[src/rtl/uart_tx_fifo.sv]
// Byte FIFO between the CPU's UART data-register write strobe and uart_tx.
// Buffers writes without stalling the CPU and launches bytes one at a time, honouring tx_busy.
module uart_tx_fifo #(
  parameter  int DEPTH   = 16,
  localparam int LEVEL_W = $clog2(DEPTH) + 1
) (
  input  logic               clk,
  input  logic               rst,
  input  logic               wr_en,
  input  logic [7:0]         wr_data,
  output logic               full,
  output logic               empty,
  output logic [LEVEL_W-1:0] level,
  output logic               overflow,
  input  logic               ovf_clear,
  output logic               tx_en,
  output logic [7:0]         tx_data,
  input  logic               tx_busy
);

  localparam int PTR_W = $clog2(DEPTH);

  typedef enum logic [1:0] {
    IDLE   = 2'd0,
    LAUNCH = 2'd1,
    HOLD   = 2'd2
  } state_t;

  state_t             state, state_nxt;
  logic [7:0]         mem [DEPTH];
  logic [PTR_W-1:0]   wr_ptr, rd_ptr;
  logic [LEVEL_W-1:0] count;
  logic               wr_accept, wr_drop, pop;

  assign full      = (count == LEVEL_W'(DEPTH));
  assign empty     = (count == '0);
  assign level     = count;
  assign wr_accept = wr_en && !full;
  assign wr_drop   = wr_en && full;
  // A pop only happens from IDLE, so it never coincides with a write into an empty FIFO.
  assign pop       = (state == IDLE) && (count != '0) && !tx_busy;

  // NOTE: sequential state always uses non-blocking assignments so every flop
  // samples pre-edge values regardless of process ordering.
  always_ff @(posedge clk) begin
    if (rst) state <= IDLE;
    else     state <= state_nxt;
  end

  // NOTE: default first so every path assigns state_nxt and no latch is inferred.
  always_comb begin
    state_nxt = state;
    case (state)
      IDLE:    if (pop) state_nxt = LAUNCH;
      LAUNCH:  state_nxt = HOLD;
      HOLD:    state_nxt = IDLE; // covers uart_tx's busy-assert latency
      default: state_nxt = IDLE;
    endcase
  end

  always_comb begin
    tx_en = (state == LAUNCH);
  end

  always_ff @(posedge clk) begin
    if (rst) begin
      wr_ptr   <= '0;
      rd_ptr   <= '0;
      count    <= '0;
      overflow <= 1'b0;
      tx_data  <= 8'h00;
    end else begin
      if (wr_accept) wr_ptr <= wr_ptr + PTR_W'(1);
      if (pop) begin
        rd_ptr  <= rd_ptr + PTR_W'(1);
        tx_data <= mem[rd_ptr];
      end
      case ({wr_accept, pop})
        2'b10:   count <= count + LEVEL_W'(1);
        2'b01:   count <= count - LEVEL_W'(1);
        default: count <= count;
      endcase
      // A dropped write beats a same-cycle clear so the loss is never hidden.
      if (wr_drop)        overflow <= 1'b1;
      else if (ovf_clear) overflow <= 1'b0;
    end
  end

  // NOTE: storage is deliberately not reset; count and pointers gate every read,
  // so stale contents are never observed and the array can map to plain RAM.
  always_ff @(posedge clk) begin
    if (wr_accept) mem[wr_ptr] <= wr_data;
  end

endmodule

[config.mk]
export PLATFORM = asap7
export DESIGN_NAME = uart_tx_fifo
export DESIGN_NICKNAME = d
export VERILOG_FILES = /design/src/rtl/uart_tx_fifo.sv
export SDC_FILE = /design/constraint.sdc
export NUM_CORES = 1
export LEC_CHECK = 0
export ABC_AREA = 1
export BUFFER_PORTS_ARGS = -buffer_cell BUFx4_ASAP7_75t_R
export CORE_MARGIN = 2
export CORE_UTILIZATION = 30
export CORNER = WC
export DETAILED_ROUTE_END_ITERATION = 10
export GPL_TIMING_DRIVEN = 0
export PLACE_DENSITY = 0.5
export SETUP_SLACK_MARGIN = 30.0
export SYNTH_ARGS = -nofsm -noshare
export SYNTH_HDL_FRONTEND = slang
export SYNTH_SLANG_ARGS = --single-unit
[constraint.sdc]
# times in ps, capacitances in fF
create_clock -name clk -period 710 [get_ports clk]
set_input_delay 106.5 -clock clk [delete_from_list [all_inputs] [get_ports clk]]
set_output_delay 106.5 -clock clk [all_outputs]
set_load 0.5 [all_outputs]
==> summary.txt, run 1 <==
Run status
  • Status: finished, final reports clean

Floorplanning
  • Die area: 544 µm²
  • Chip height: ~23 µm
  • Initial Util: 0.308
  • Std-Cell Rows: 70
  • Core box area: between 300 and 400 µm²
  • Total I/O pin count: 30
  • Die X-Extent: 23.3 µm

Setup path
  • Kind of critical path: flip-flop to flip-flop
  • Slowest-stage cell, CP: DFFHQNx1
  • Setup crit start kind: flip-flop
  • Critical Path AT: 728 ps
  • Worst setup path end: level[3]
  • Crit-path cells: NAND2x2 > NOR2x2 > AOI21x1 > BUFx12f > NOR2x1 > FAx1 > INVx1 > FAx1 > XOR2x2 > INVx1 > AND2x2 > NOR2x1 > AOI21x1
  • R2R Path End: level[3]
  • Worst Reg2Reg Path Length in Cells: 13
  • Worst Setup End Kind: flip-flop
  • Reg-to-reg startpoint: level[2]
  • Worst Path Max Fanout: 10
  • Critical Path RT: 815 ps
  • Critical path origin: level[2]
  • Reg2reg setup slack: 87 ps
  • Worst stage delay on the critical path: 110 ps

Timing
  • Final period util: 0.877
  • Slew of the pin with the lowest slew margin: 171 ps
  • Max-slew violation count: 0
  • Post-route minimum period: around 620 ps
  • TNS Setup: 0 ps
  • Slew HR: 0.467
  • Layout Skew: 8.45 ps
  • Final setup violation count: 0
  • Hold WS: 29.8 ps
  • Achievable Freq: 1610 MHz
  • RSZ-0062 raised after global routing: false
  • Final hold viol count: 0

Detailed routing
  • M4 WL: 153 µm
  • DRC violations left: 0
  • M2 WL: 1320 µm
  • Routed Antenna Nets: 0
  • Overall routed net length: 2750 µm
  • Initial detailed-routing violation count: 163
  • Vias post-DR: 7430
  • DRT Pass-1 Iters: 4
  • Via density: 7.03
  • M3 wire len: 1220 µm
  • Drt wl/cell: 2.60 µm

Clock network
  • CTS tree: built
  • Hold Buf Count CTS: 0
  • Post-CTS Setup Bufs: 0
  • CTS sink cnt: 152
  • Num CTS Buffers: 17
  • Clock-pin slew on the worst setup and hold paths: 23 ps
  • Clock latency on the worst-skew pair: 127 ps
  • Cts repair resizes: 0
  • Clock root buffer master: BUFx4
  • H-tree Lvls: 4
  • Clock Path Buffers: 2

Pwr
  • Seq pwr share: 0.376
  • P_sw: 0.261 mW
  • Clk pwr share: 0.284
  • Int Pwr: approximately 0.54 mW
  • Pleak: 1630 nW
  • Maximum VDD drop: 1.99 mV
  • Net Sw Frac: 0.326
  • Gate power share: 0.340
  • Pwr dens: between 6000 and 7000 nW/µm²
  • Total Power: 0.801 mW

Final layout
  • Commonest non-fill, non-tap cell in the layout: DFFHQNx1
  • Reg area: 44.3 µm²
  • Multi-input gate area: 57.5 µm²
  • Fill cell count: 1717
  • NumNets Final: 920
  • Most frequent cells in the layout: DFFHQNx1 (152), AO21x1 (126), NOR2x1 (118)
  • Share of cells above drive strength 1: 0.214
  • Antenna diodes: 0
  • Synthesis-to-layout area growth: 12.0%
  • Fin area: 126 µm²

Synthesis
  • Post-Syn Instances: around 860
  • Yosys reg bits: 152
  • Fraction of the mapped netlist area in adder cells: 0.00364
  • Largest family of logic cells by synthesized area: compound AO/OA/AOI/OAI gates
  • Compound-Gate Fraction of Synth Area: 0.322
  • Yosys warning count: 1
  • Unique masters post-synth: 27
  • Simple-Gate Fraction of Synth Area: 0.185
  • Post-synthesis xor/xnor area fraction: 0.00286
  • Syn nets: 873
  • Avg Cell Area, Syn: 0.131 µm²
  • Sequential area share after synthesis: 0.396
  • Synth Cell Area: 112 µm²

Global route
  • Total gr overflow: 0
  • Gr usage total: 0.0627
  • M3 usage: 0.115
  • M4 usage: 0.0135
  • Gr busiest metal: M2
  • M2 usage: 0.163
  • Pin count of the biggest net entering global routing: 17
  • Number of global-route vias before repair: 6657
  • Global-route wire length before repair: about 4100 µm

Placement
  • PortBufs: 28
  • RD Place Congestion: about 0.56
  • Sum of net half-perimeters after detailed placement: ~2000 µm
  • Placed inst area: 119 µm²

Run
  • Max-cap viol count: 0

Worst hold path
  • Hold Path Stages: 2
  • Min-delay worst type: input port to flip-flop
[synthesized netlist by cell type]
cell,number,share of area
FAx1,2,0.0036
AO21x1,126,0.098
AO21x2,16,0.015
AOI221x1,1,0.0018
AOI22x1,6,0.0078
NOR3x1,1,0.0014
AND3x1,6,0.0047
NAND3x2,1,0.0026
AOI21x1,65,0.068
INVx1,103,0.040
NAND3x1,9,0.013
XOR2x2,1,0.0014
NAND2x1,20,0.016
NAND2x2,5,0.0065
OR3x1,5,0.0039
NOR2x2,29,0.038
OAI21x1,105,0.11
BUFx12f,9,0.021
BUFx2,36,0.023
DFFHQNx1,152,0.40
OA21x2,21,0.019
XNOR2x2,1,0.0014
NOR2x1,118,0.092
AND2x2,9,0.0070
INVx3,1,0.00065
AOI211x1,2,0.0031
BUFx3,8,0.0062
[registers in the layout, summed over array words and instances, names as in the netlist]
register,flops
overflow,1
mem,128
tx_data,8
rd_ptr,4
wr_ptr,4
state,2
level,5
[kinds of logic after synthesis]
logic type / Yosys count
buffers and inverters: 157
adder cells (fa/ha/maj): 2
flip-flops: 152
AO/OA/AOI/OAI: 342
XOR/XNOR: 2
AND/OR/NAND/NOR: 203
[worst max-delay path, delay by kind of cell (launching register included)]
kind	cells	cell delay [ps]
simple gates	5	164
compound gates	2	62
flops	1	110
xor+xnor	1	50
buf+inv	3	107
fa+ha+maj	2	106
[layer usage]
metal / part of all wire / vias to the layer above
M1: - / 2890
M2: 0.48 / 4216
M3: 0.44 / 282
M4: 0.056 / 42
M5: 0.020 / 0
M6: 0 / 0
M7: 0 / -
[how the worst min path moves through the flow]
stage	from	end
global route	wr_data[7]	mem[1][7]
detailed placement	mem[4][6]	mem[4][6]
global placement	mem[4][3]	mem[4][3]
floorplan	mem[4][1]	mem[4][1]
finish	wr_data[7]	mem[1][7]
CTS	wr_data[0]	mem[2][0]
[layout make-up]
cell class / instances / share of cell area
clock inverter: 5 / 0.00314
clock buffer: 26 / 0.0490
timing repair buffer: 28 / 0.0228
inverter: 104 / 0.0365
tap: 140 / 0.0325
buffer: 53 / 0.0453
multi-input combinational: 549 / 0.458
sequential: 152 / 0.353
[per-stage QoR]
step / cells / worst slack (ps) / util
after global placement: 1026 / 79.5 / 0.327
after detailed placement: 1026 / 81.1 / 0.327
after global routing: 1057 / 58.2 / 0.346
final: 1057 / 87.0 / 0.346
after floorplan: 858 / 116 / -
after CTS: 1057 / 81.4 / 0.346
[power groups by stage]
stage | sequential [mW] | clock, mW | combinational [mW]
CTS | 0.301 | 0.230 | 0.274
detailed placement | 0.308 | 0 | 0.274
global route | 0.303 | 0.237 | 0.287
finish | 0.301 | 0.228 | 0.272
floorplan | 0.304 | 0 | 0.220
global placement | 0.308 | 0 | 0.274
Power figures use the tool's default switching activity.
==> inputs of run 2 (changes only) <==
--- a/config.mk
+++ b/config.mk
@@ -5,14 +5,14 @@
 export SDC_FILE = /design/constraint.sdc
 export NUM_CORES = 1
 export LEC_CHECK = 0
-export ABC_AREA = 1
 export BUFFER_PORTS_ARGS = -buffer_cell BUFx4_ASAP7_75t_R
 export CORE_MARGIN = 2
-export CORE_UTILIZATION = 30
+export CORE_UTILIZATION = 55
 export CORNER = WC
+export CTS_BUF_LIST = BUFx16f_ASAP7_75t_R
 export DETAILED_ROUTE_END_ITERATION = 10
 export GPL_TIMING_DRIVEN = 0
-export PLACE_DENSITY = 0.5
+export PLACE_DENSITY = 0.77
 export SETUP_SLACK_MARGIN = 30.0
 export SYNTH_ARGS = -nofsm -noshare
 export SYNTH_HDL_FRONTEND = slang
==> run 2 against run 1 <==
Compared with the run above:
- setup slack better by 15 ps
- sequential share of layout area is 2.1 points higher
- maximum frequency is 2.5% higher
- core utilization is 29 points higher
- cell count is 7.4% lower
- clock skew is 1.2 ps lower
==> summary.txt, run 2 <==
Run status
  • Status: finished, final reports clean

Synthesis
  • Unique masters post-synth: 32
  • Count leader, synth: DFFHQNx1
  • Avg Cell Area, Syn: between 0.1 and 0.15 µm²
  • Area contributors post-synth: DFFHQNx1 (42%), NAND2x1 (9.6%), AO21x1 (8.4%)
  • Yosys warning count: 1
  • Async SR Flop Fraction: 0
  • Synth Cell Area: 105 µm²
  • Primary FF master, synth: DFFHQNx1
  • Yosys top cell area share: 0.421
  • Sequential area share after synthesis: 0.421
  • Syn nets: 833
  • Yosys reg bits: approximately 150
  • Post-Syn Instances: 818
  • Area leader, netlist: DFFHQNx1
  • Top post-synthesis cells by count: DFFHQNx1 (152), NAND2x1 (116), AO21x1 (101)

Worst hold path
  • Min-delay worst type: input port to flip-flop

Placement
  • Sum of net half-perimeters after detailed placement: 1700 µm
  • PortBufs: 29
  • Placed inst area: 111 µm²
  • RD Place Congestion: 0.601
  • Pre-CTS WS: ~100 ps

Setup path
  • R2R Path End: level[3]
  • Setup crit start kind: flip-flop
  • Critical path origin: level[2]
  • Worst setup path end: level[3]
  • Reg2reg setup slack: 102 ps
  • Critical Path AT: between 600 and 700 ps
  • Reg-to-reg startpoint: level[2]
  • Crit-path cells: AND5x2 > NOR3x1 > BUFx2 > AND2x2 > FAx1 > INVx1 > FAx1 > INVx1 > OR3x1 > NAND2x1 > AO21x1
  • Worst Setup End Kind: flip-flop
  • Slowest-stage cell, CP: DFFHQNx1
  • Worst Path Max Fanout: 10
  • Critical Path RT: 771 ps
  • Worst stage delay on the critical path: ~100 ps
  • Worst Reg2Reg Path Length in Cells: 11
  • Kind of critical path: flip-flop to flip-flop

Final layout
  • Antenna diodes: 0
  • Most frequent cells in the layout: DFFHQNx1 (152), NAND2x1 (116), AO21x1 (101)
  • Fill cell count: just over 900
  • Reg area: 44.3 µm²
  • NumNets Final: slightly below 900
  • Top reg by flops: mem
  • Share of cells above drive strength 1: 0.342
  • Max reg flops: 128
  • Fin area: 119 µm²
  • Synthesis-to-layout area growth: 12.6%
  • Commonest non-fill, non-tap cell in the layout: DFFHQNx1
  • Multi-input gate area: 49.8 µm²

Detailed routing
  • Vias post-DR: 7378
  • Initial detailed-routing violation count: ~250
  • DRT Pass-1 Iters: 4
  • Routed Antenna Nets: 0
  • Via density: 7.54
  • Drt wl/cell: between 2 and 2.5 µm
  • DRC violations left: 0
  • Overall routed net length: 2300 µm

Clock network
  • Num CTS Buffers: 17
  • CTS tree: built
  • H-tree Lvls: 4
  • Hold Buf Count CTS: 0
  • Clock-pin slew on the worst setup and hold paths: 17 ps
  • Clock root buffer master: BUFx16f
  • CTS sink cnt: 152
  • Post-CTS Setup Bufs: 0
  • Clock latency on the worst-skew pair: approximately 84 ps
  • Cts repair resizes: 0
  • Clock Path Buffers: 2

Global route
  • Pin count of the biggest net entering global routing: 17
  • Global-route wire length before repair: 3560 µm
  • Gr usage total: 0.0872
  • Number of global-route vias before repair: 6753
  • Total gr overflow: 0

Floorplanning
  • Die area: 318 µm²
  • Core box area: between 150 and 200 µm²
  • Chip height: 17.8 µm
  • Total I/O pin count: 30
  • Die X-Extent: 17.8 µm
  • Initial Util: 0.566
  • Std-Cell Rows: 50

Timing
  • Final hold viol count: 0
  • Layout Skew: 7.27 ps
  • Achievable Freq: 1650 MHz
  • Hold WS: 65.7 ps
  • Final setup violation count: 0
  • Post-route minimum period: 608 ps
  • Slew HR: 0.583
  • Final period util: 0.856
  • TNS Setup: 0 ps
  • Slew of the pin with the lowest slew margin: 133 ps
  • PnR worst setup slack: 102 ps
  • Max-slew violation count: 0
  • RSZ-0062 raised after global routing: false

Pwr
  • Maximum VDD drop: 2.32 mV
  • Total Power: about 0.78 mW
  • Gate power share: 0.295
  • Pleak: 1520 nW
  • Pwr dens: 6560 nW/µm²
  • Seq pwr share: 0.386
  • Int Pwr: about 0.56 mW
  • Net Sw Frac: 0.283
  • P_sw: 0.220 mW
  • Clk pwr share: 0.319

Run
  • Max-cap viol count: 0
-- run 2: worst min-delay path by stage --
| stage | start | endpoint | cells past startpoint |
|---|---|---|---|
| floorplan | state[1] | state[1] | 1 |
| global placement | state[1] | state[1] | 1 |
| detailed placement | state[1] | state[1] | 1 |
| CTS | rst | wr_ptr[0] | 3 |
| global route | rst | wr_ptr[0] | 3 |
| finish | rst | wr_ptr[0] | 3 |
-- run 2: worst max-delay path: cells and delay by family (launching register included) --
kind	cells	cell delay, ps
flip-flops	1	103
AO/OA/AOI/OAI	1	28
buffers and inverters	3	121
AND/OR/NAND/NOR	5	245
adder cells (fa/ha/maj)	2	86
-- run 2: cell type report --
type	instances	area share
buffer	76	0.0594
inverter	94	0.0348
sequential	152	0.374
timing repair buffer	29	0.0250
multi-input combinational	496	0.420
tap	100	0.0246
clock buffer	20	0.0541
clock inverter	12	0.00861
-- run 2: per-stage QoR --
step            util  std cells
6_report       0.638        979
5_1_grt        0.638        979
4_1_cts        0.638        979
3_5_place_dp   0.598        947
3_3_place_gp   0.598        947
2_1_floorplan      -        818
-- run 2: power by group through the flow --
stage          combinational, mW  clock [mW]  sequential [mW]
2_1_floorplan              0.185           0            0.300
3_3_place_gp               0.225           0            0.303
3_5_place_dp               0.228           0            0.304
4_1_cts                    0.229       0.249            0.300
5_1_grt                    0.240       0.256            0.302
6_report                   0.230       0.248            0.300
-- run 2: routing by layer --
metal / track usage / share of wire / wire, µm
M4: 0.0292 / 0.10 / 240
M2: 0.199 / 0.38 / 873
M7: 0 / 0 / 0
M5: 0.0168 / 0.017 / 40
M3: 0.177 / 0.50 / 1140
M6: 0 / 0 / 0
-- run 2: kinds of logic (layout without fill, tap and decap cells) --
family | Yosys count | count (layout) | share of synthesized area
compound gates | 234 | 234 | 0.231
xor+xnor | 6 | 6 | 0.00914
fa+ha+maj | 2 | 2 | 0.00388
buf+inv | 170 | 231 | 0.106
flops | 152 | 152 | 0.421
simple gates | 254 | 254 | 0.229
